The PDK used here is ASAP7 with modified .lib files: the timing, capacitance and power values were changed, while the .lef, .gds and wire RC files are unchanged. All results below are for the modified .lib, and differ from what the original PDK gives.

===== src/rtl/matrix_pkg.sv =====
// Shared definitions for the result_sender UART framer: header byte, frame
// constants, FSM state type and the word-to-byte selector.
package matrix_pkg;

  localparam logic [7:0] HDR_BYTE       = 8'hA5;
  localparam int         BITS_PER_FRAME = 10;  // start + 8 data + stop
  localparam int         HDR_BYTES      = 3;   // header, m_dim, p_dim

  typedef enum logic [2:0] {
    S_IDLE,
    S_HDR,
    S_DIM_M,
    S_DIM_P,
    S_DATA,
    S_DONE
  } state_t;

  // Byte 0 is the most significant byte of the word.
  function automatic logic [7:0] word_byte(input logic [31:0] word, input logic [1:0] idx);
    case (idx)
      2'd0:    return word[31:24];
      2'd1:    return word[23:16];
      2'd2:    return word[15:8];
      default: return word[7:0];
    endcase
  endfunction

endpackage


===== src/rtl/result_sender_if.sv =====
// Request/result bundle between a matrix producer and result_sender.
interface result_sender_if #(
  parameter int MAX_M = 4,
  parameter int MAX_P = 4
);
  logic                              start;
  logic [7:0]                        m_dim;
  logic [7:0]                        p_dim;
  logic [MAX_M-1:0][MAX_P-1:0][31:0] result;
  logic                              uart_tx;
  logic                              busy;
  logic                              done;
  logic                              dim_err;

  modport master (output start, m_dim, p_dim, result,
                  input  uart_tx, busy, done, dim_err);
  modport slave  (input  start, m_dim, p_dim, result,
                  output uart_tx, busy, done, dim_err);
endinterface


===== src/rtl/uart_tx_core.sv =====
// 8N1 UART serializer. tx_done is high during the last cycle of the stop bit,
// so a tx_start in that cycle chains the next byte with no idle gap.
module uart_tx_core
  import matrix_pkg::*;
#(
  parameter int CLKS_PER_BIT = 16
) (
  input  logic       clk,
  input  logic       rst,
  input  logic       tx_start,
  input  logic [7:0] tx_data,
  output logic       tx_busy,
  output logic       tx_done,
  output logic       tx
);

  localparam int                BAUD_W    = (CLKS_PER_BIT > 1) ? $clog2(CLKS_PER_BIT) : 1;
  localparam logic [BAUD_W-1:0] BAUD_LAST = BAUD_W'(CLKS_PER_BIT - 1);
  localparam logic [3:0]        STOP_IDX  = 4'(BITS_PER_FRAME - 1);

  logic              active;
  logic [BAUD_W-1:0] baud_cnt;
  logic [3:0]        bit_idx;   // 0 start, 1..8 data, 9 stop
  logic [7:0]        shreg;

  assign tx_busy = active;
  assign tx_done = active && (bit_idx == STOP_IDX) && (baud_cnt == BAUD_LAST);

  // NOTE: state registers use non-blocking assignments so every flop samples
  // pre-edge values regardless of statement order.
  always_ff @(posedge clk) begin
    if (rst) begin
      active   <= 1'b0;
      baud_cnt <= '0;
      bit_idx  <= '0;
      shreg    <= '0;
      tx       <= 1'b1;
    end else if (tx_start && (!active || tx_done)) begin
      active   <= 1'b1;
      baud_cnt <= '0;
      bit_idx  <= '0;
      shreg    <= tx_data;
      tx       <= 1'b0;
    end else if (active) begin
      if (baud_cnt == BAUD_LAST) begin
        baud_cnt <= '0;
        if (bit_idx == STOP_IDX) begin
          active  <= 1'b0;
          bit_idx <= '0;
          tx      <= 1'b1;
        end else begin
          bit_idx <= bit_idx + 4'd1;
          tx      <= (bit_idx == 4'd8) ? 1'b1 : shreg[bit_idx[2:0]];
        end
      end else begin
        baud_cnt <= baud_cnt + BAUD_W'(1);
      end
    end
  end

endmodule


===== src/rtl/result_sender.sv =====
// Captures an M x P result matrix on start and streams header, dimensions and
// row-major words (MSB first) over a back-to-back 8N1 UART.
module result_sender
  import matrix_pkg::*;
#(
  parameter int MAX_M      = 4,
  parameter int MAX_P      = 4,
  parameter int CLOCK_FREQ = 50000000,
  parameter int BAUD_RATE  = 9600
) (
  input logic            clk,
  input logic            rst,
  result_sender_if.slave bus
);

  localparam int CLKS_PER_BIT = CLOCK_FREQ / BAUD_RATE;
  localparam int ROW_W        = (MAX_M > 1) ? $clog2(MAX_M) : 1;
  localparam int COL_W        = (MAX_P > 1) ? $clog2(MAX_P) : 1;

  state_t                            state;
  logic [7:0]                        m_cap, p_cap;
  logic [MAX_M-1:0][MAX_P-1:0][31:0] cap;
  logic [1:0]                        byte_idx;
  logic [COL_W-1:0]                  col;
  logic [ROW_W-1:0]                  row;
  logic [7:0]                        byte_reg;   // byte loaded at the next tx_done
  logic                              busy_q, done_q, dim_err_q;

  logic             tx_start, tx_busy, tx_done, tx_line;
  logic [7:0]       tx_data;
  logic             ready, dims_ok, accept;
  logic             word_end, col_end, row_end, last_byte;
  logic [1:0]       nxt_byte_idx;
  logic [COL_W-1:0] nxt_col;
  logic [ROW_W-1:0] nxt_row;

  // NOTE: every signal gets a default before any branch so no latch is inferred.
  always_comb begin
    ready    = ((state == S_IDLE) || (state == S_DONE)) && !tx_busy;
    dims_ok  = (bus.m_dim != 8'd0) && (bus.m_dim <= 8'(MAX_M)) &&
               (bus.p_dim != 8'd0) && (bus.p_dim <= 8'(MAX_P));
    accept   = !rst && bus.start && ready && dims_ok;

    word_end  = (byte_idx == 2'd3);
    col_end   = (8'(col) == p_cap - 8'd1);
    row_end   = (8'(row) == m_cap - 8'd1);
    last_byte = word_end && col_end && row_end;

    nxt_byte_idx = byte_idx + 2'd1;
    nxt_col      = col;
    nxt_row      = row;
    if (word_end) begin
      if (col_end) begin
        nxt_col = '0;
        nxt_row = row_end ? '0 : row + ROW_W'(1);
      end else begin
        nxt_col = col + COL_W'(1);
      end
    end

    tx_start = accept || (tx_done && !((state == S_DATA) && last_byte));
    tx_data  = accept ? HDR_BYTE : byte_reg;
  end

  // NOTE: the capture array is pure datapath and is overwritten on every
  // accepted start, so it carries no reset.
  always_ff @(posedge clk) begin
    if (accept) cap <= bus.result;
  end

  always_ff @(posedge clk) begin
    if (rst) begin
      state     <= S_IDLE;
      m_cap     <= '0;
      p_cap     <= '0;
      byte_idx  <= '0;
      col       <= '0;
      row       <= '0;
      byte_reg  <= '0;
      busy_q    <= 1'b0;
      done_q    <= 1'b0;
      dim_err_q <= 1'b0;
    end else begin
      done_q    <= 1'b0;
      dim_err_q <= bus.start && ready && !dims_ok;
      case (state)
        S_IDLE, S_DONE: begin
          state <= S_IDLE;
          if (accept) begin
            state  <= S_HDR;
            busy_q <= 1'b1;
            m_cap  <= bus.m_dim;
            p_cap  <= bus.p_dim;
          end
        end
        S_HDR: begin
          byte_reg <= m_cap;
          if (tx_done) state <= S_DIM_M;
        end
        S_DIM_M: begin
          byte_reg <= p_cap;
          if (tx_done) state <= S_DIM_P;
        end
        S_DIM_P: begin
          byte_reg <= word_byte(cap[row][col], byte_idx);
          if (tx_done) state <= S_DATA;
        end
        S_DATA: begin
          // Counters name the byte on the wire; byte_reg holds its successor.
          byte_reg <= word_byte(cap[nxt_row][nxt_col], nxt_byte_idx);
          if (tx_done) begin
            byte_idx <= nxt_byte_idx;
            col      <= nxt_col;
            row      <= nxt_row;
            if (last_byte) begin
              state  <= S_DONE;
              busy_q <= 1'b0;
              done_q <= 1'b1;
            end
          end
        end
        default: state <= S_IDLE;
      endcase
    end
  end

  uart_tx_core #(
    .CLKS_PER_BIT(CLKS_PER_BIT)
  ) u_uart (
    .clk     (clk),
    .rst     (rst),
    .tx_start(tx_start),
    .tx_data (tx_data),
    .tx_busy (tx_busy),
    .tx_done (tx_done),
    .tx      (tx_line)
  );

  assign bus.uart_tx = tx_line;
  assign bus.busy    = busy_q;
  assign bus.done    = done_q;
  assign bus.dim_err = dim_err_q;

endmodule


===== src/flat_wrapper.sv =====
// flat-port wrapper written by rule: the top's interface ports become plain ports
module result_sender_flat import matrix_pkg::*;
#(
  parameter int MAX_M      = 4,
  parameter int MAX_P      = 4,
  parameter int CLOCK_FREQ = 50000000,
  parameter int BAUD_RATE  = 9600
)
  (clk, rst, bus_start, bus_m_dim, bus_p_dim, bus_result, bus_uart_tx, bus_busy, bus_done, bus_dim_err);
  result_sender_if #(.MAX_M(MAX_M), .MAX_P(MAX_P)) bus_i ();
  input logic clk;
  input logic rst;
  input wire logic [$bits(bus_i.start)-1:0] bus_start;
  input wire logic [$bits(bus_i.m_dim)-1:0] bus_m_dim;
  input wire logic [$bits(bus_i.p_dim)-1:0] bus_p_dim;
  input wire logic [$bits(bus_i.result)-1:0] bus_result;
  output wire logic [$bits(bus_i.uart_tx)-1:0] bus_uart_tx;
  output wire logic [$bits(bus_i.busy)-1:0] bus_busy;
  output wire logic [$bits(bus_i.done)-1:0] bus_done;
  output wire logic [$bits(bus_i.dim_err)-1:0] bus_dim_err;
  assign bus_i.start = bus_start;
  assign bus_i.m_dim = bus_m_dim;
  assign bus_i.p_dim = bus_p_dim;
  assign bus_i.result = bus_result;
  assign bus_uart_tx = bus_i.uart_tx;
  assign bus_busy = bus_i.busy;
  assign bus_done = bus_i.done;
  assign bus_dim_err = bus_i.dim_err;
  result_sender #(.MAX_M(MAX_M), .MAX_P(MAX_P), .CLOCK_FREQ(CLOCK_FREQ), .BAUD_RATE(BAUD_RATE)) u_core (.clk(clk), .rst(rst), .bus(bus_i));
endmodule

===== config.mk =====
export PLATFORM = asap7
export DESIGN_NAME = result_sender_flat
export DESIGN_NICKNAME = d
export VERILOG_FILES = /design/src/rtl/matrix_pkg.sv /design/src/rtl/result_sender_if.sv /design/src/rtl/uart_tx_core.sv /design/src/rtl/result_sender.sv /design/src/flat_wrapper.sv
export SDC_FILE = /design/constraint.sdc
export NUM_CORES = 1
export LEC_CHECK = 0
export ABC_AREA = 1
export BUFFER_PORTS_ARGS = -buffer_cell BUFx4_ASAP7_75t_R
export CAP_MARGIN = 20
export CORE_UTILIZATION = 30
export CORNER = WC
export CTS_CLUSTER_DIAMETER = 30
export DETAILED_ROUTE_END_ITERATION = 12
export GPL_TIMING_DRIVEN = 0
export SETUP_SLACK_MARGIN = 5.0
export SYNTH_ARGS = -nofsm -noshare
export SYNTH_HDL_FRONTEND = slang
export SYNTH_SLANG_ARGS = --single-unit
export WC_NLDM_LIB_FILES = /design/modified/asap7sc7p5t_AO_RVT_SS_nldm_211120.lib /design/modified/asap7sc7p5t_INVBUF_RVT_SS_nldm_220122.lib /design/modified/asap7sc7p5t_OA_RVT_SS_nldm_211120.lib /design/modified/asap7sc7p5t_SIMPLE_RVT_SS_nldm_211120.lib /design/modified/asap7sc7p5t_SEQ_RVT_SS_nldm_220123.lib

===== constraint.sdc =====
# times in ps, capacitances in fF
create_clock -name clk -period 720 [get_ports clk]
set_input_delay 36 -clock clk [delete_from_list [all_inputs] [get_ports clk]]
set_output_delay 36 -clock clk [all_outputs]
set_load 1 [all_outputs]

===== asap7_excerpts/config.mk =====
# Some lines of asap7/config.mk
# A value set with ?= is a default, which the design's own settings replace.
export DONT_USE_CELLS          = *x1p*_ASAP7* *xp*_ASAP7*
export DONT_USE_CELLS          += SDF* ICG*
export MIN_ROUTING_LAYER       ?= M2
export MIN_CLK_ROUTING_LAYER   ?= M4
export MAX_ROUTING_LAYER       ?= M7

===== asap7_excerpts/tech.lef =====
# Some lines of asap7/lef/asap7_tech_1x_201209.lef
LAYER M2
  TYPE ROUTING ;
  DIRECTION HORIZONTAL ;
  WIDTH 0.018 ;
  PITCH 0.045 0.036 ;
END M2
LAYER M3
  TYPE ROUTING ;
  DIRECTION VERTICAL ;
  PITCH 0.036 ;
  WIDTH 0.018 ;
END M3
LAYER M4
  TYPE ROUTING ;
  DIRECTION HORIZONTAL ;
  PITCH 0.048 ;
  WIDTH 0.024 ;
END M4
LAYER M5
  TYPE ROUTING ;
  DIRECTION VERTICAL ;
  PITCH 0.048 ;
  WIDTH 0.024 ;
END M5
LAYER M6
  TYPE ROUTING ;
  DIRECTION HORIZONTAL ;
  PITCH 0.064 ;
  WIDTH 0.032 ;
END M6
LAYER M7
  TYPE ROUTING ;
  DIRECTION VERTICAL ;
  PITCH 0.064 ;
  WIDTH 0.032 ;
  TYPE ROUTING ;
  DIRECTION VERTICAL ;
END M7
# Some lines of asap7/lef/asap7sc7p5t_28_R_1x_220121a.lef
SITE asap7sc7p5t
  CLASS CORE ;
  SIZE 0.054 BY 0.270 ;
END asap7sc7p5t

===== asap7_excerpts/setRC.tcl =====
# Some lines of asap7/setRC.tcl
# kohm/um and fF/um, for estimates until the routed wires are extracted.
set_layer_rc -layer M2 -resistance 4.62311E-02 -capacitance 1.84542E-01
set_layer_rc -layer M3 -resistance 3.63251E-02 -capacitance 1.53955E-01
set_layer_rc -layer M4 -resistance 2.03083E-02 -capacitance 1.89434E-01
set_layer_rc -layer M5 -resistance 1.93005E-02 -capacitance 1.71593E-01
set_layer_rc -layer M6 -resistance 1.18619E-02 -capacitance 1.76146E-01
set_layer_rc -layer M7 -resistance 1.25311E-02 -capacitance 1.47030E-01
set_wire_rc -signal -resistance 3.23151E-02 -capacitance 1.73323E-01
set_wire_rc -clock -resistance 5.13971E-02 -capacitance 1.44549E-01

===== asap7_excerpts/modified/cells.lib =====
/* modified .lib: these are not the original PDK's values */
/* Excerpt of the modified library that the flow read. Cells: for some kinds of gate, the type with
   the most instances after synthesis (run 1). It also covers part of the worst setup path after
   synthesis (run 1). Delay tables are given for some arcs of that path, cut to the rows and columns
   near its slews and loads. Further tables are examples, with their first few index points only.
   Units and nominal conditions, the same in each file, are given once. Everything else is left out.
   */
/* /design/modified/asap7sc7p5t_AO_RVT_SS_nldm_211120.lib (modified) */
library (asap7sc7p5t_AO_RVT_SS_nldm_211120) {
  delay_model : table_lookup;
  capacitive_load_unit (1,ff);
  leakage_power_unit : "1pW";
  time_unit : "1ps";
  voltage_unit : "1V";
  input_threshold_pct_fall : 50;
  input_threshold_pct_rise : 50;
  nom_voltage : 0.63;
  output_threshold_pct_fall : 50;
  output_threshold_pct_rise : 50;
  slew_lower_threshold_pct_fall : 10;
  slew_lower_threshold_pct_rise : 10;
  slew_upper_threshold_pct_fall : 90;
  slew_upper_threshold_pct_rise : 90;
  lu_table_template (delay_template_7x7_x1) {
    variable_1 : input_net_transition;
    variable_2 : total_output_net_capacitance;
  }
  cell (AOI21x1_ASAP7_75t_R) {
    area : 0.11664;
    leakage_power () {
      value : 2496.1;
    }
    pin (Y) {
      direction : output;
      function : "(!A1 * !B) + (!A2 * !B)";
      max_capacitance : 23.04;
      timing () {
        related_pin : "A2";
        timing_sense : negative_unate;
        timing_type : combinational;
        cell_fall (delay_template_7x7_x1) {
          index_1 ("20, 40");
          index_2 ("0.36, 0.72");
          values ( \
            "9.12932, 10.442", \
            "11.6869, 13.234" \
          );
        }
      }
    }
    pin (A1) {
      direction : input;
      capacitance : 0.947094;
      rise_capacitance : 0.939145;
      fall_capacitance : 0.947094;
    }
    pin (A2) {
      direction : input;
      capacitance : 0.814524;
      rise_capacitance : 0.814524;
      fall_capacitance : 0.812455;
    }
    pin (B) {
      direction : input;
      capacitance : 0.981042;
      rise_capacitance : 0.981042;
      fall_capacitance : 0.979101;
    }
  }
}
/* /design/modified/asap7sc7p5t_INVBUF_RVT_SS_nldm_220122.lib (modified) */
library (asap7sc7p5t_INVBUF_RVT_SS_nldm_211120) {
  lu_table_template (delay_template_7x7_x1) {
    variable_1 : input_net_transition;
    variable_2 : total_output_net_capacitance;
  }
  cell (BUFx2_ASAP7_75t_R) {
    area : 0.0729;
    leakage_power () {
      value : 3564.35;
    }
    pin (Y) {
      direction : output;
      function : "A";
      max_capacitance : 92.16;
    }
    pin (A) {
      direction : input;
      capacitance : 0.45585;
      rise_capacitance : 0.45585;
      fall_capacitance : 0.455738;
    }
  }
  cell (BUFx3_ASAP7_75t_R) {
    area : 0.08748;
    pin (Y) {
      direction : output;
      function : "A";
      max_capacitance : 92.16;
      timing () {
        related_pin : "A";
        timing_sense : positive_unate;
        timing_type : combinational;
        cell_fall (delay_template_7x7_x1) {
          index_1 ("5, 10, 20, 40");
          index_2 ("1.44, 2.88, 5.76, 11.52");
          values ( \
            "17.6217, 20.0136, 24.0346, 31.1132", \
            "18.7667, 21.1711, 25.1757, 32.2704", \
            "21.3613, 23.7682, 27.7826, 34.8831", \
            "26.2978, 28.6863, 32.7159, 39.8135" \
          );
        }
      }
    }
    pin (A) {
      direction : input;
      capacitance : 0.528936;
      rise_capacitance : 0.52889;
      fall_capacitance : 0.528936;
    }
  }
  cell (INVx1_ASAP7_75t_R) {
    area : 0.04374;
    leakage_power () {
      value : 1117.31;
    }
    pin (Y) {
      direction : output;
      function : "!A";
      max_capacitance : 46.08;
      timing () {
        related_pin : "A";
        timing_sense : negative_unate;
        timing_type : combinational;
        cell_rise (delay_template_7x7_x1) {
          index_1 ("10, 20");
          index_2 ("0.72, 1.44");
          values ( \
            "12.0567, 16.9179", \
            "15.6663, 20.6297" \
          );
        }
      }
    }
    pin (A) {
      direction : input;
      capacitance : 0.399349;
      rise_capacitance : 0.399349;
      fall_capacitance : 0.398897;
    }
  }
}
/* /design/modified/asap7sc7p5t_OA_RVT_SS_nldm_211120.lib (modified) */
library (asap7sc7p5t_OA_RVT_SS_nldm_211120) {
  lu_table_template (delay_template_7x7_x1) {
    variable_1 : input_net_transition;
    variable_2 : total_output_net_capacitance;
  }
  power_lut_template (power_template_7x7_x1) {
    variable_1 : input_transition_time;
    variable_2 : total_output_net_capacitance;
  }
  cell (OA21x2_ASAP7_75t_R) {
    area : 0.10206;
    leakage_power () {
      value : 4117.87;
    }
    pin (Y) {
      direction : output;
      function : "(A1 * B) + (A2 * B)";
      max_capacitance : 92.16;
      timing () {
        related_pin : "A1";
        timing_sense : positive_unate;
        timing_type : combinational;
        cell_rise (delay_template_7x7_x1) {
          index_1 ("5, 10, 20");
          index_2 ("1.44, 2.88");
          values ( \
            "32.6131, 38.8795", \
            "34.2667, 40.5417", \
            "37.9952, 44.2403" \
          );
        }
      }
      internal_power () {
        related_pin : "B";
        when : "(!A1 * A2)";
        rise_power (power_template_7x7_x1) {
          index_1 ("5, 10, 20");
          index_2 ("1.44, 2.88");
          values ( \
            "0.165185, 0.172441", \
            "0.162874, 0.169874", \
            "0.15897, 0.16531" \
          );
        }
      }
    }
    pin (A1) {
      direction : input;
      capacitance : 0.451444;
      rise_capacitance : 0.447331;
      fall_capacitance : 0.451444;
    }
    pin (A2) {
      direction : input;
      capacitance : 0.477773;
      rise_capacitance : 0.477773;
      fall_capacitance : 0.477088;
    }
    pin (B) {
      direction : input;
      capacitance : 0.467815;
      rise_capacitance : 0.467815;
      fall_capacitance : 0.462481;
    }
  }
}
/* /design/modified/asap7sc7p5t_SIMPLE_RVT_SS_nldm_211120.lib (modified) */
library (asap7sc7p5t_SIMPLE_RVT_SS_nldm_211120) {
  lu_table_template (delay_template_7x7_x1) {
    variable_1 : input_net_transition;
    variable_2 : total_output_net_capacitance;
  }
  power_lut_template (power_template_7x7_x1) {
    variable_1 : input_transition_time;
    variable_2 : total_output_net_capacitance;
  }
  cell (AND3x1_ASAP7_75t_R) {
    area : 0.08748;
    leakage_power () {
      value : 2412.48;
    }
    pin (Y) {
      direction : output;
      function : "(A * B * C)";
      max_capacitance : 46.08;
      timing () {
        related_pin : "A";
        timing_sense : positive_unate;
        timing_type : combinational;
        cell_rise (delay_template_7x7_x1) {
          index_1 ("5, 10, 20");
          index_2 ("0.72, 1.44, 2.88");
          values ( \
            "25.2431, 29.8352, 37.8018", \
            "26.196, 30.761, 38.7504", \
            "28.3801, 32.9586, 40.9424" \
          );
        }
      }
    }
    pin (A) {
      direction : input;
      capacitance : 0.477341;
      rise_capacitance : 0.47593;
      fall_capacitance : 0.477341;
    }
    pin (B) {
      direction : input;
      capacitance : 0.444686;
      rise_capacitance : 0.444686;
      fall_capacitance : 0.436726;
    }
    pin (C) {
      direction : input;
      capacitance : 0.443998;
      rise_capacitance : 0.443998;
      fall_capacitance : 0.434501;
    }
  }
  cell (NAND2x1_ASAP7_75t_R) {
    area : 0.08748;
    leakage_power () {
      value : 1907.21;
    }
    pin (Y) {
      direction : output;
      function : "(!A) + (!B)";
      max_capacitance : 46.08;
      timing () {
        related_pin : "B";
        timing_sense : negative_unate;
        timing_type : combinational;
        cell_rise (delay_template_7x7_x1) {
          index_1 ("10, 20");
          index_2 ("0.72, 1.44");
          values ( \
            "14.1007, 19.1024", \
            "17.7235, 22.5429" \
          );
        }
      }
    }
    pin (A) {
      direction : input;
      capacitance : 0.786164;
      rise_capacitance : 0.786164;
      fall_capacitance : 0.758557;
    }
    pin (B) {
      direction : input;
      capacitance : 0.785777;
      rise_capacitance : 0.785699;
      fall_capacitance : 0.785777;
    }
  }
  cell (NOR2x1_ASAP7_75t_R) {
    area : 0.08748;
    leakage_power () {
      value : 1487.78;
    }
    pin (Y) {
      direction : output;
      function : "(!A * !B)";
      max_capacitance : 46.08;
      timing () {
        related_pin : "B";
        timing_sense : negative_unate;
        timing_type : combinational;
        cell_rise (delay_template_7x7_x1) {
          index_1 ("10, 20, 40, 80");
          index_2 ("0.72, 1.44");
          values ( \
            "9.04205, 12.2357", \
            "11.0642, 14.2356", \
            "13.7304, 17.9975", \
            "17.0289, 22.641" \
          );
        }
      }
      internal_power () {
        related_pin : "B";
        rise_power (power_template_7x7_x1) {
          index_1 ("5, 10, 20");
          index_2 ("0.72, 1.44");
          values ( \
            "0.191597, 0.194386", \
            "0.18646, 0.189805", \
            "0.182316, 0.185037" \
          );
        }
      }
    }
    pin (A) {
      direction : input;
      capacitance : 0.82738;
      rise_capacitance : 0.803521;
      fall_capacitance : 0.82738;
    }
    pin (B) {
      direction : input;
      capacitance : 0.840976;
      rise_capacitance : 0.840976;
      fall_capacitance : 0.839459;
    }
  }
  cell (OR2x2_ASAP7_75t_R) {
    area : 0.08748;
    leakage_power () {
      value : 1668.63;
    }
    pin (Y) {
      direction : output;
      function : "(A) + (B)";
      max_capacitance : 92.16;
      timing () {
        related_pin : "A";
        timing_sense : positive_unate;
        timing_type : combinational;
        cell_rise (delay_template_7x7_x1) {
          index_1 ("5, 10, 20");
          index_2 ("1.44, 2.88, 5.76");
          values ( \
            "18.2882, 22.0082, 28.7411", \
            "19.6084, 23.3249, 30.079", \
            "22.1099, 25.8168, 32.5546" \
          );
        }
      }
    }
    pin (A) {
      direction : input;
      capacitance : 0.378427;
      rise_capacitance : 0.371714;
      fall_capacitance : 0.378427;
    }
    pin (B) {
      direction : input;
      capacitance : 0.389457;
      rise_capacitance : 0.389457;
      fall_capacitance : 0.388652;
    }
  }
  cell (XOR2x2_ASAP7_75t_R) {
    area : 0.16038;
    leakage_power () {
      value : 3489.02;
    }
    pin (Y) {
      direction : output;
      function : "(A * !B) + (!A * B)";
      max_capacitance : 92.16;
      timing () {
        related_pin : "A";
        timing_sense : positive_unate;
        timing_type : combinational;
        when : "!B";
        cell_rise (delay_template_7x7_x1) {
          index_1 ("5, 10, 20");
          index_2 ("1.44, 2.88, 5.76");
          values ( \
            "22.3537, 26.4854, 33.6043", \
            "23.3393, 27.4622, 34.5761", \
            "25.0373, 29.16, 36.2625" \
          );
        }
      }
    }
    pin (A) {
      direction : input;
      capacitance : 0.838782;
      rise_capacitance : 0.775672;
      fall_capacitance : 0.838782;
    }
    pin (B) {
      direction : input;
      capacitance : 0.892144;
      rise_capacitance : 0.892144;
      fall_capacitance : 0.88422;
    }
  }
}
/* /design/modified/asap7sc7p5t_SEQ_RVT_SS_nldm_220123.lib (modified) */
library (asap7sc7p5t_SEQ_RVT_SS_nldm_220123) {
  lu_table_template (delay_template_7x7) {
    variable_1 : input_net_transition;
    variable_2 : total_output_net_capacitance;
  }
  power_lut_template (passive_power_template_7x1) {
    variable_1 : input_transition_time;
  }
  cell (DFFHQNx1_ASAP7_75t_R) {
    area : 0.2916;
    leakage_power () {
      value : 3998.26;
    }
    pin (QN) {
      direction : output;
      function : "IQN";
      max_capacitance : 46.08;
      timing () {
        related_pin : "CLK";
        timing_sense : non_unate;
        timing_type : rising_edge;
        cell_rise (delay_template_7x7) {
          index_1 ("5, 10");
          index_2 ("1.44, 2.88, 5.76");
          values ( \
            "70.4119, 81.9231, 101.345", \
            "72.0696, 83.5861, 103.005" \
          );
        }
      }
    }
    pin (CLK) {
      direction : input;
      capacitance : 0.415373;
      rise_capacitance : 0.415307;
      fall_capacitance : 0.415373;
      internal_power () {
        when : "(!D * !QN)";
        fall_power (passive_power_template_7x1) {
          index_1 ("5, 10");
          values ( \
            "0.573154, 0.570483" \
          );
        }
      }
    }
    pin (D) {
      direction : input;
      capacitance : 0.487995;
      rise_capacitance : 0.487995;
      fall_capacitance : 0.482351;
    }
    ff (IQN,IQNN) {
      clocked_on : "CLK";
      next_state : "!D";
    }
  }
}

(results with the modified .lib)
**The excerpt's cells in the synthesized netlist (run 1)**

Cells by type:

| library cell | count | area of all instances (um^2) |
|---|---|---|
| INVx1 | 1036 | 45.315 |
| NOR2x1 | 689 | 60.274 |
| OA21x2 | 687 | 70.115 |
| NAND2x1 | 638 | 55.812 |
| DFFHQNx1 | 575 | 167.670 |
| AOI21x1 | 474 | 55.287 |
| BUFx2 | 294 | 21.433 |
| BUFx3 | 47 | 4.112 |
| AND3x1 | 40 | 3.499 |
| OR2x2 | 11 | 0.962 |
| XOR2x2 | 5 | 0.802 |
| types not in the excerpt (24) | 747 | 86.532 |
| total | 5243 | 571.813 |

**Cell delays on the worst setup path before layout (run 1)**

OpenSTA, ideal clock, no wires.

- Kind: register -> register
- Launch clock arrival: 0.0 ps

Arcs:

| library cell | timing arc | transitions | slew at the input (ps) | load capacitance (fF) | arc delay (ps) |
|---|---|---|---|---|---|
| DFFHQNx1 | CLK to QN | rise to rise | 0.0 | 3.43 | 83.9 |
| INVx1 | A to Y | rise to fall | 60.8 | 2.01 | 33.0 |
| NOR3x1 | A to Y | fall to rise | 35.3 | 0.84 | 14.3 |
| NOR2x1 | B to Y | rise to fall | 20.0 | 0.79 | 10.6 |
| NAND2x1 | B to Y | fall to rise | 11.9 | 0.84 | 15.6 |
| NOR2x1 | B to Y | rise to fall | 23.5 | 1.60 | 14.2 |
| AOI21x1 | A2 to Y | fall to rise | 16.4 | 2.21 | 19.5 |
| AOI21x1 | A2 to Y | rise to fall | 32.4 | 0.53 | 11.4 |
| BUFx3 | A to Y | fall to fall | 17.5 | 4.38 | 25.2 |
| BUFx6f | A to Y | fall to fall | 15.7 | 6.91 | 22.6 |
| BUFx3 | A to Y | fall to fall | 13.4 | 8.39 | 29.3 |
| NOR2x1 | B to Y | fall to rise | 24.7 | 0.80 | 12.1 |
| NOR2x1 | A to Y | rise to fall | 15.5 | 0.84 | 11.0 |
| NOR2x1 | B to Y | fall to rise | 11.5 | 1.02 | 10.7 |
| NOR3x1 | B to Y | rise to fall | 16.6 | 0.40 | 11.2 |
| INVx1 | A to Y | fall to rise | 14.5 | 0.79 | 14.1 |
| NAND2x1 | A to Y | rise to fall | 17.0 | 0.95 | 15.1 |
| AOI21x1 | A1 to Y | fall to rise | 16.4 | 0.84 | 12.8 |
| NOR2x1 | B to Y | rise to fall | 30.7 | 0.81 | 12.6 |
| AOI21x1 | A2 to Y | fall to rise | 13.6 | 0.84 | 12.7 |
| NOR2x1 | B to Y | rise to fall | 20.8 | 1.69 | 13.9 |
| NOR2x2 | B to Y | fall to rise | 16.9 | 0.49 | 8.4 |

- Data arrival time: 414.4 ps
- Required time: 695.1 ps
- Slack: 280.7 ps

(results with the modified .lib)
==> results of run 1 <==
repair_timing:
item	CTS	global route
hold buffers	27	0
gates resized for setup	0	0
endpoints found under the hold margin	30	0
metrics by stage:
stage                     instances  hold slack (ps)  setup WS [ps]
final                          6274            8.704          117.9
after global routing           6274            5.680          122.3
after CTS                      6274          0.04267          156.4
after detailed placement       6180            69.21          159.7
after global placement         6180            68.81          161.3
after floorplan                5243            40.40          280.7
tightest hold or removal path, stage by stage:
cell and delay, ps:
BUFx4 24, NAND2x1 15, OA21x2 27, INVx1 9
layout by cell type, fill, tap and decap left out, types with 47 or more instances in the layout:
cell / synthesis / final
INVx1: 1036 / 1040
NOR2x1: 689 / 689
OA21x2: 687 / 687
NAND2x1: 638 / 638
DFFHQNx1: 575 / 575
BUFx4: 7 / 541
AOI21x1: 474 / 474
AO21x1: 410 / 410
BUFx2: 294 / 321
AOI211x1: 138 / 138
NOR3x1: 78 / 78
BUFx3: 47 / 47
how the worst max path moves through the flow:
stage,to,slack [ps],cells past startpoint
floorplan,u_core.byte_reg[6],281,21
global placement,u_core.byte_reg[0],161,16
detailed placement,u_core.byte_reg[0],160,16
CTS,u_core.byte_reg[0],156,16
global route,u_core.byte_reg[0],122,16
finish,u_core.byte_reg[0],118,16
power groups by stage:
stage	clock, W	combinational [W]	sequential (W)
after floorplan	0	0.0000938	0.00100
after global placement	0	0.000208	0.00101
after detailed placement	0	0.000208	0.00101
after CTS	0.00102	0.000212	0.000985
after global routing	0.00104	0.000219	0.000984
final	0.00102	0.000212	0.000985
logic make-up (layout without fill, tap and decap cells):
kind of cell / count (synthesis) / after routing / share of synthesized area (%)
AO/OA/AOI/OAI: 1739 / 1739 / 33.10
XOR/XNOR: 6 / 6 / 0.1708
buffers and inverters: 1416 / 2044 / 13.17
AND/OR/NAND/NOR: 1507 / 1507 / 24.24
flip-flops: 575 / 575 / 29.32
per-layer routing:
layer | share of wire (%) | global-route usage, % | vias to the layer above
M1 | - | - | 17590
M3 | 41 | 24.97 | 4599
M5 | 5.9 | 5.162 | 42
M2 | 37 | 32.38 | 26370
M4 | 16 | 7.933 | 833
M7 | 0 | 0 | -
M6 | 0.32 | 0.2836 | 0
cell type report:
class,count,share of cell area (%)
multi-input cells,3252,49.63
well taps,403,1.774
flip-flops and latches,575,25.30
plain buffers,373,4.451
repair buffers,561,8.522
clock buffers,47,2.869
inverters,1043,6.911
clock inverters,20,0.5369
==> results by group, run 1 <==
Outcome
  – Status: finished clean

Timing
  – Worst Skew: 9.691 ps
  – Worst-margin pin slew: ~230 ps
  – Setup_tns: 0 ps
  – RSZ-0062 raised after global routing: false
  – Min Tclk post-route: 602.1 ps
  – Slew margin rel.: 27.47%
  – Final Hold Viols: 0
  – Setup violations, final: 0
  – Period Utilization, post-route: around 84%
  – Slew Limit Fails: 0
  – Fmax: 1.661 GHz

Pwr
  – Gate power share: 9.6%
  – Power Density: 3339 nW/µm²
  – Total Power Consumption: 0.002212 W
  – Max VDD drop: 5.069 mV
  – Sequential Power Share: 44.5%
  – Net Sw Frac: 16.22%
  – Clock Power Share: 45.9%
  – Cell internal pwr: 0.001838 W
  – P_leak: 15,640 nW
  – Net switching power: 0.0003587 W

Synthesis
  – Synth cell count leaders: 1,036 x INVx1, 689 x NOR2x1, 687 x OA21x2
  – Mapped Cells: 5,243
  – Ys async rst share: 0%
  – Warnings from Yosys: 1
  – Synthesized area: 571.8 µm²
  – Largest area contributor in the synthesized netlist: DFFHQNx1
  – Top post-synthesis cells by area: DFFHQNx1 29%, OA21x2 12%, NOR2x1 11%
  – Mean post-synth cell area: 0.1091 µm²
  – Synth top area share: 29.32%
  – Syn_nets: approximately 5,800
  – Synth cell types: 35
  – Register area share after synthesis: 29.32%
  – Cell with the most instances after synthesis: INVx1
  – Yosys reg bits: around 580
  – Synth Flop Type: DFFHQNx1

Critical path
  – Crit path top cell by count: BUFx2
  – Worst reg2reg path depth: 16
  – Reg-to-Reg Start: u_core.row[0]
  – Slowest cell on crit path: DFFHQNx1
  – Highest net fanout along the worst path: 10
  – Critical R2R Capture: u_core.byte_reg[0]
  – Max stage delay on crit path: 64 ps
  – WP data arrival: 679 ps
  – Worst setup path start: u_core.row[0]
  – CP Buf/Inv Count: 7
  – Worst Setup End Kind: flop
  – Worst-path cell chain: BUFx2 -> INVx2 -> BUFx2 -> BUFx2 -> BUFx2 -> BUFx2 -> AO21x1 -> AOI21x1 -> OAI21x1 -> AOI21x1 -> NOR2x1 -> AOI21x1 -> NOR2x1 -> INVx1 -> NOR2x1 -> NOR2x2
  – R2r setup slk: 118 ps
  – Delay-heaviest family, CP: buffers and inverters
  – Crit path required time: 796 ps
  – Crit path kind: reg2reg
  – Critical path startpoint category: flop

Drt
  – M3 wire len: around 11,000 µm
  – WL M2: around 9500 µm
  – DR vias: 49,430
  – M4 wire len: 4129 µm
  – Routed WL: 25,890 µm
  – Pre-Repair DR Iteration Count: 4
  – Residual DRC: 0
  – Vias per inst: around 8
  – Initial drt markers: 829
  – Drt wl/cell: 4.127 µm
  – Final ANT Viol Nets: 0

Worst hold path
  – Hold depth: 4
  – Min-delay worst type: in2reg
  – Worst Hold End: u_core.cap[242]
  – Hold path start: bus_result[242]

Placement
  – Dpl hpwl: 21,430 µm
  – GP Congestion: about 0.77
  – Placed Area: 638.1 µm²
  – I/O Buffers: 534

Finish
  – Register area: 167.7 µm²
  – NumNets Final: 6,375
  – Multi-input gate area: approximately 330 µm²
  – Top Registers: u_core.cap: 512 flops, u_core.u_uart.baud_cnt: 13 flops
  – Diodes inserted: 0
  – # fillers: 9,394
  – Fin area: 662.6 µm²
  – Layout cell share with drive strength beyond 1: 29.69%
  – Layout area overhead: 15.88%
  – Largest Register: u_core.cap
  – Util after Layout: 34.93%
  – Largest register FFs: 512

Clocking
  – Clock latency on the worst-skew pair: between 80 and 90 ps
  – CTS max path bufs: 3
  – Setup Fix Bufs, Post-CTS: 0
  – H-tree depth: 2
  – Root Buffer: BUFx16f
  – CTS sink count: 575
  – CTS Buf Count: 38
  – Clock slew seen by the registers of the worst setup and hold paths: 18 ps
  – CTS tree: done

Global route
  – Grt total ovfl: 0
  – Largest net degree at the start of global routing: 23
  – Gr usage total: 14.25%
  – Vias in the first global route: 40,910
  – First-pass GRT wire length: approximately 33,000 µm

Run
  – Max_cap viols: 0

Floorplanning
  – Total core area: 1897 µm²
  – Chip Width: 45.66 µm
  – Core Rows: 161
  – Initial Utilization: 30.15%
  – # IOs: roughly 540
  – Die Ht: 45.66 µm
  – Die Area: 2085 µm²
(Power assumes the default switching activity.)
==> run 2, diff against run 1 <==
Clock period 720 ps to 570 ps, I/O delays scaled along.
(results with the modified .lib)
==> run 2 against run 1 <==
Cell count is 5.9% higher. Worst setup slack worse by 120 ps. Combinational power is 48% higher. Via count is 3.7% higher. Worst hold slack worse by 2.5 ps. Register-to-register slack worse by 120 ps. Core utilization is 1.4 points higher. Sequential power is 26% higher.
==> results by group, run 2 (synthesized netlist as in run 1, its figures left out) <==
Timing
  – RSZ-0062 raised after global routing: true
  – Worst-margin pin slew: 228.9 ps
  – Setup violations, final: 0
  – Final Hold Viols: 0
  – Fmax: roughly 1.8 GHz
  – Setup_tns: 0 ps
  – Period Utilization, post-route: 99.57%
  – Worst Skew: approximately 11 ps
  – Final hold slack: 6.244 ps
  – Min Tclk post-route: around 570 ps
  – Slew Limit Fails: 0
  – Slew margin rel.: 28.47%

Critical path
  – Worst setup path start: u_core.byte_idx[0]
  – Crit path required time: 633 ps
  – Critical path startpoint category: flop
  – Max stage delay on crit path: 95 ps
  – Worst-path cell chain: NOR2x1 -> INVx2 -> NOR3x2 -> AOI21x1 -> BUFx3 -> BUFx4f -> BUFx2 -> AOI21x1 -> NOR2x1 -> INVx1 -> AOI21x1 -> NAND2x1 -> AOI21x1 -> NOR2x1 -> AOI21x1 -> NOR2x1 -> NOR2x2
  – Slowest cell on crit path: DFFHQNx1
  – Highest net fanout along the worst path: 10
  – Crit path kind: reg2reg
  – Crit path top cell by count: AOI21x1
  – WP data arrival: 630 ps
  – Worst Setup End Kind: flop
  – Reg-to-Reg Start: u_core.byte_idx[0]

Pwr
  – Net Sw Frac: 16.28%
  – P_leak: 16,320 nW
  – Net switching power: 0.0004623 W
  – Gate power share: 11.0%
  – Max VDD drop: around 6.1 mV
  – Power Density: just over 4000 nW/µm²
  – Sequential Power Share: between 40% and 50%
  – Total Power Consumption: 0.002839 W
  – Cell internal pwr: 0.002361 W
  – Clock Power Share: 45.2%

Drt
  – Vias per inst: 7.714
  – Final ANT Viol Nets: 0
  – Routed WL: 26,060 µm
  – Pre-Repair DR Iteration Count: 4
  – Drt wl/cell: 3.922 µm
  – M4 wire len: around 4000 µm
  – M3 wire len: between 10,000 and 15,000 µm
  – DR vias: 51,250
  – Initial drt markers: 842
  – Residual DRC: 0
  – WL M2: 9686 µm

Clocking
  – Clock latency on the worst-skew pair: 86 ps
  – CTS Buf Count: 38
  – CTS max path bufs: 3
  – Root Buffer: BUFx16f
  – H-tree depth: 2
  – Clock slew seen by the registers of the worst setup and hold paths: 19 ps
  – CTS sink count: approximately 580
  – CTS tree: done

Floorplanning
  – Initial Utilization: a little under a third
  – Chip Width: roughly 46 µm
  – # IOs: 535
  – Die Ht: 45.66 µm
  – Total core area: 1897 µm²
  – Die Area: 2085 µm²
  – Core Rows: 161

Finish
  – Layout cell share with drive strength beyond 1: roughly 34%
  – Most frequent cells in the layout: 1,040 x INVx1, 689 x NOR2x1, 687 x OA21x2, 685 x BUFx2, 638 x NAND2x1
  – Layout area overhead: 20.64%
  – NumNets Final: 6,745
  – Largest register FFs: 512
  – Final Non-Filler Cells: 6,644
  – Largest Register: u_core.cap
  – Fin area: 689.8 µm²
  – Diodes inserted: 0
  – Commonest non-fill, non-tap cell in the layout: INVx1
  – Top Registers: u_core.cap: 512 flops, u_core.u_uart.baud_cnt: 13 flops

Placement
  – DP Cell Count: 6,180
  – GP Congestion: 0.7678
  – I/O Buffers: 534
  – Dpl hpwl: 21,430 µm
  – Placed Area: 638.1 µm²

Worst hold path
  – Hold path start: bus_result[66]
  – Min-delay worst type: in2reg

Global route
  – First-pass GRT wire length: around 34,000 µm
  – Vias in the first global route: 42,830
  – Gr usage total: between 10 and 15%
  – Grt total ovfl: 0
  – Largest net degree at the start of global routing: 23

Run
  – Max_cap viols: 0

Outcome
  – Status: finished clean
## run 2: metal layers
metal  GRT usage [%]  share of wire [%]  up-vias
M7                 0                  0        -
M3             25.37                 41     4763
M1                 -                  -    18330
M2             32.75                 37    27230
M4             7.668                 15      879
M6            0.2836               0.21        0
M5             5.128                5.9       45
## run 2: repair_timing
action / CTS / global route
resized for setup: 0 / 7
endpoints found under the setup margin: 0 / 10
setup buffers: 0 / 1
hold buffers: 396 / 0
endpoints found under the hold margin: 400 / 0
## run 2: final timing paths
check             slack (ps)  cells past startpoint                  to
hold / removal             6                      4      u_core.cap[66]
setup reg to reg           2                     17  u_core.byte_reg[6]
hold reg to reg           70                      1     u_core.state[2]
setup / recovery           2                     17  u_core.byte_reg[6]
## run 2: power by group through the flow
stage	logic [W]	registers [W]	clock network (W)
2_1_floorplan	0.000116	0.00127	0
4_1_cts	0.000314	0.00124	0.00129
3_3_place_gp	0.000260	0.00127	0
6_report	0.000313	0.00124	0.00128
3_5_place_dp	0.000259	0.00127	0
5_1_grt	0.000325	0.00124	0.00132
## run 2: final cells by class
cell class                 instances  area (µm²)
fill                            9419        1207
multi-input combinational       3252       329.0
sequential                       575       167.7
timing repair buffer             931       83.46
inverter                        1043       45.81
buffer                           373       29.57
clock buffer                      47       19.01
tap                              403       11.75
clock inverter                    20       3.558
## run 2: per-stage QoR
| stage | setup slack [ps] | utilization [%] |
|---|---|---|
| after floorplan | 130.7 | - |
| after global placement | 11.32 | 33.64 |
| after detailed placement | 9.662 | 33.64 |
| after CTS | 6.418 | 36.35 |
| after global routing | 2.766 | 36.37 |
| final | 2.441 | 36.37 |
## run 2: worst max-delay path, delay by kind of cell, from the launching register on
kind            cells  cell delay, ps
buf+inv             5             181
simple gates        7             156
compound gates      5             100
flops               1              95
==> run 3, diff against run 2 <==
Settings changed: ABC_AREA 1 to default.
(results with the modified .lib)
==> run 3 against run 2 <==
The run now ends with setup timing unresolved. Worst hold slack worse by 3.1 ps. Sequential share of layout area is 0.58 points lower. Synthesized cell count is 15% lower. Sequential power hardly changed. First-iteration DRC count is 140% higher. Clock power is 18% lower. Via count is 21% higher. Combinational power is 27% higher. Final area is 2.5% higher. Die area is 8.7% lower. Largest power group is now sequential cells.
==> results by group, run 3 <==
Floorplanning
  – Total core area: around 1700 µm²
  – Initial Utilization: 30.25%
  – Die Area: 1902 µm²
  – Chip Width: 43.62 µm
  – Die Ht: 43.62 µm
  – # IOs: approximately 540
  – Core Rows: between 150 and 200

Pwr
  – P_leak: between 15,000 and 20,000 nW
  – Power Density: 3815 nW/µm²
  – Max VDD drop: ~2.7 mV

Global route
  – Routing usage on M2: 37.25%
  – Gr usage total: 18.94%
  – M3 usage: between 30% and 40%
  – Vias in the first global route: ~50,000
  – Largest net degree at the start of global routing: 22
  – GRT M4 Usage: 12.33%
  – First-pass GRT wire length: 40,190 µm
  – GR peak layer: M2
  – Grt total ovfl: 0

Finish
  – Top Registers: u_core.cap: 512 flops, u_core.u_uart.baud_cnt: 13 flops
  – Register area: 167.7 µm²
  – Layout cell share with drive strength beyond 1: 48.22%
  – Multi-input gate area: 305.6 µm²
  – Diodes inserted: 0
  – Largest Register: u_core.cap
  – Util after Layout: 41.15%
  – # fillers: between 8,000 and 9,000
  – NumNets Final: 6,938
  – Final Non-Filler Cells: 6,818
  – Most frequent cells in the layout: 1,742 x BUFx2, 659 x AO21x1, 575 x DFFHQNx1, 533 x BUFx4, 482 x AND3x1
  – Largest register FFs: 512
  – Commonest non-fill, non-tap cell in the layout: BUFx2
  – Layout area overhead: 36.02%

Timing
  – Slew margin rel.: 56.49%
  – Slew Limit Fails: 0
  – Worst Skew: approximately 11 ps
  – Slack of the critical path: -74.80 ps
  – RSZ-0062 raised after global routing: true
  – Final hold slack: 3.144 ps
  – Fmax: 1.551 GHz
  – Min Tclk post-route: 644.8 ps
  – Period Utilization, post-route: 113.1%
  – Setup violations, final: 8
  – Final Hold Viols: 0
  – Worst-margin pin slew: 139.2 ps

Synthesis
  – Cell with the most instances after synthesis: AO21x1
  – Simple-gate share of the synthesized area: 30.81%
  – Mapped Cells: 4,470
  – Synth cell types: 42
  – Syn_nets: approximately 5,000
  – Ys async rst share: 0%
  – XOR/XNOR Fraction of Synth Area: less than 1%
  – Synth top area share: 32.27%
  – Largest area contributor in the synthesized netlist: DFFHQNx1
  – Yosys reg bits: 575
  – Synthesized area: approximately 520 µm²
  – Register area share after synthesis: between 30 and 40%
  – Adder-Cell Fraction of Synth Area: 0%
  – Mean post-synth cell area: 0.1162 µm²
  – Largest family of logic cells by synthesized area: simple AND/OR/NAND/NOR gates
  – Top post-synthesis cells by area: DFFHQNx1 32%, AO21x1 11%, AND3x1 8.1%
  – Compound-Gate Fraction of Synth Area: 27.45%
  – Synth Flop Type: DFFHQNx1
  – Warnings from Yosys: 1
  – Synth cell count leaders: 661 x AO21x1, 575 x DFFHQNx1, 483 x AND3x1

Worst hold path
  – Hold depth: 4
  – Min-delay worst type: in2reg
  – Worst Hold End: u_core.cap[334]
  – Hold path start: bus_result[334]

Critical path
  – Crit path required time: 656 ps
  – Worst setup path start: u_core.p_cap[0]
  – Highest net fanout along the worst path: 10
  – R2r setup slk: -75 ps
  – WP data arrival: 730 ps
  – Worst reg2reg path depth: 13
  – Reg-to-Reg Start: u_core.p_cap[0]
  – Crit path kind: reg2reg
  – Worst Setup End Kind: flop
  – Critical path startpoint category: flop
  – Critical R2R Capture: u_core.byte_reg[1]

Clocking
  – Clock latency on the worst-skew pair: 102 ps
  – Clock slew seen by the registers of the worst setup and hold paths: 17 ps
  – H-tree depth: 2
  – CTS tree: done
  – CTS Buf Count: 39
  – CTS max path bufs: 3
  – CTS sink count: 575
  – Root Buffer: BUFx8

Drt
  – Initial drt markers: 1,982
  – Pre-Repair DR Iteration Count: 8
  – Vias per inst: around 9
  – Routed WL: 31,890 µm
  – DR vias: ~62,000
  – Residual DRC: 0
  – Drt wl/cell: 4.678 µm
  – Final ANT Viol Nets: 0

Outcome
  – Status: complete, but fails checks
  – Failing checks: setup timing

Placement
  – GP Congestion: 0.9107
  – DP Cell Count: 5,386
  – Dpl hpwl: 24,230 µm
  – I/O Buffers: 533

Run
  – Max_cap viols: 0
run 3: logic make-up (layout without fill, tap and decap cells):
| group | after synthesis | after routing |
|---|---|---|
| buffers and inverters | 759 | 2724 |
| XOR/XNOR | 11 | 11 |
| AO/OA/AOI/OAI | 1343 | 1343 |
| flip-flops | 575 | 575 |
| AND/OR/NAND/NOR | 1782 | 1782 |
run 3: timing repair:
action	in CTS	in global routing
setup buffers	17	9
hold endpoints to repair	526	122
hold buffers	1096	239
gates resized for setup	62	33
cloned	2	0
pin swaps	14	20
endpoints found under the setup margin	23	33
run 3: where the power goes:
part / switching [W] / internal [W] / total [W] / leakage [nW]
Clock: 0.000375 / 0.000676 / 0.00105 / 678
Sequential: 0.0000104 / 0.00123 / 0.00125 / 2100
Combinational: 0.000117 / 0.000268 / 0.000398 / 13900
run 3: worst max path at each step:
| stage | depth (start not counted) | endpoint |
|---|---|---|
| floorplan | 13 | u_core.byte_reg[0] |
| global placement | 11 | u_core.byte_reg[3] |
| detailed placement | 11 | u_core.byte_reg[3] |
| CTS | 14 | u_core.byte_reg[5] |
| global route | 14 | u_core.byte_reg[1] |
| finish | 13 | u_core.byte_reg[1] |
run 3: through the flow:
| step | worst slack [ps] | power, W | instance area [µm²] | TNS [ps] |
|---|---|---|---|---|
| 2_1_floorplan | 41.33 | 0.001379 | 519.6 | 0 |
| 3_3_place_gp | -79.25 | 0.001532 | 585.2 | -851.0 |
| 3_5_place_dp | -80.29 | 0.001532 | 585.2 | -849.6 |
| 4_1_cts | -35.07 | 0.002650 | 687.0 | -248.2 |
| 5_1_grt | -54.60 | 0.002724 | 706.8 | -396.6 |
| 6_report | -74.80 | 0.002696 | 706.8 | -522.5 |
run 3: metal layers:
metal / vias up / routed length [µm]
M1: 19820 / -
M2: 31990 / 9424
M3: 8012 / 13000
M4: 1882 / 5950
M5: 240 / 3216
M6: 29 / 271
M7: - / 30
run 3: critical path, cell delays in order (launching register included):
cell and delay, ps:
DFFHQNx1 84, OA211x2 58, OA21x2 45, AND3x1 34, BUFx3 27, AO31x2 42, BUFx2 51, BUFx2 56
OA22x2 51, AND5x1 58, AOI22x1 17, AO22x1 34, AOI211x1 33, OAI22x1 26
run 3: layout make-up:
class	count	area share [%]
well taps	383	1.580
multi-input cells	3136	43.24
clock buffers	47	2.055
clock inverters	22	0.6189
repair buffers	1896	21.85
flip-flops and latches	575	23.72
inverters	292	1.828
plain buffers	467	5.104
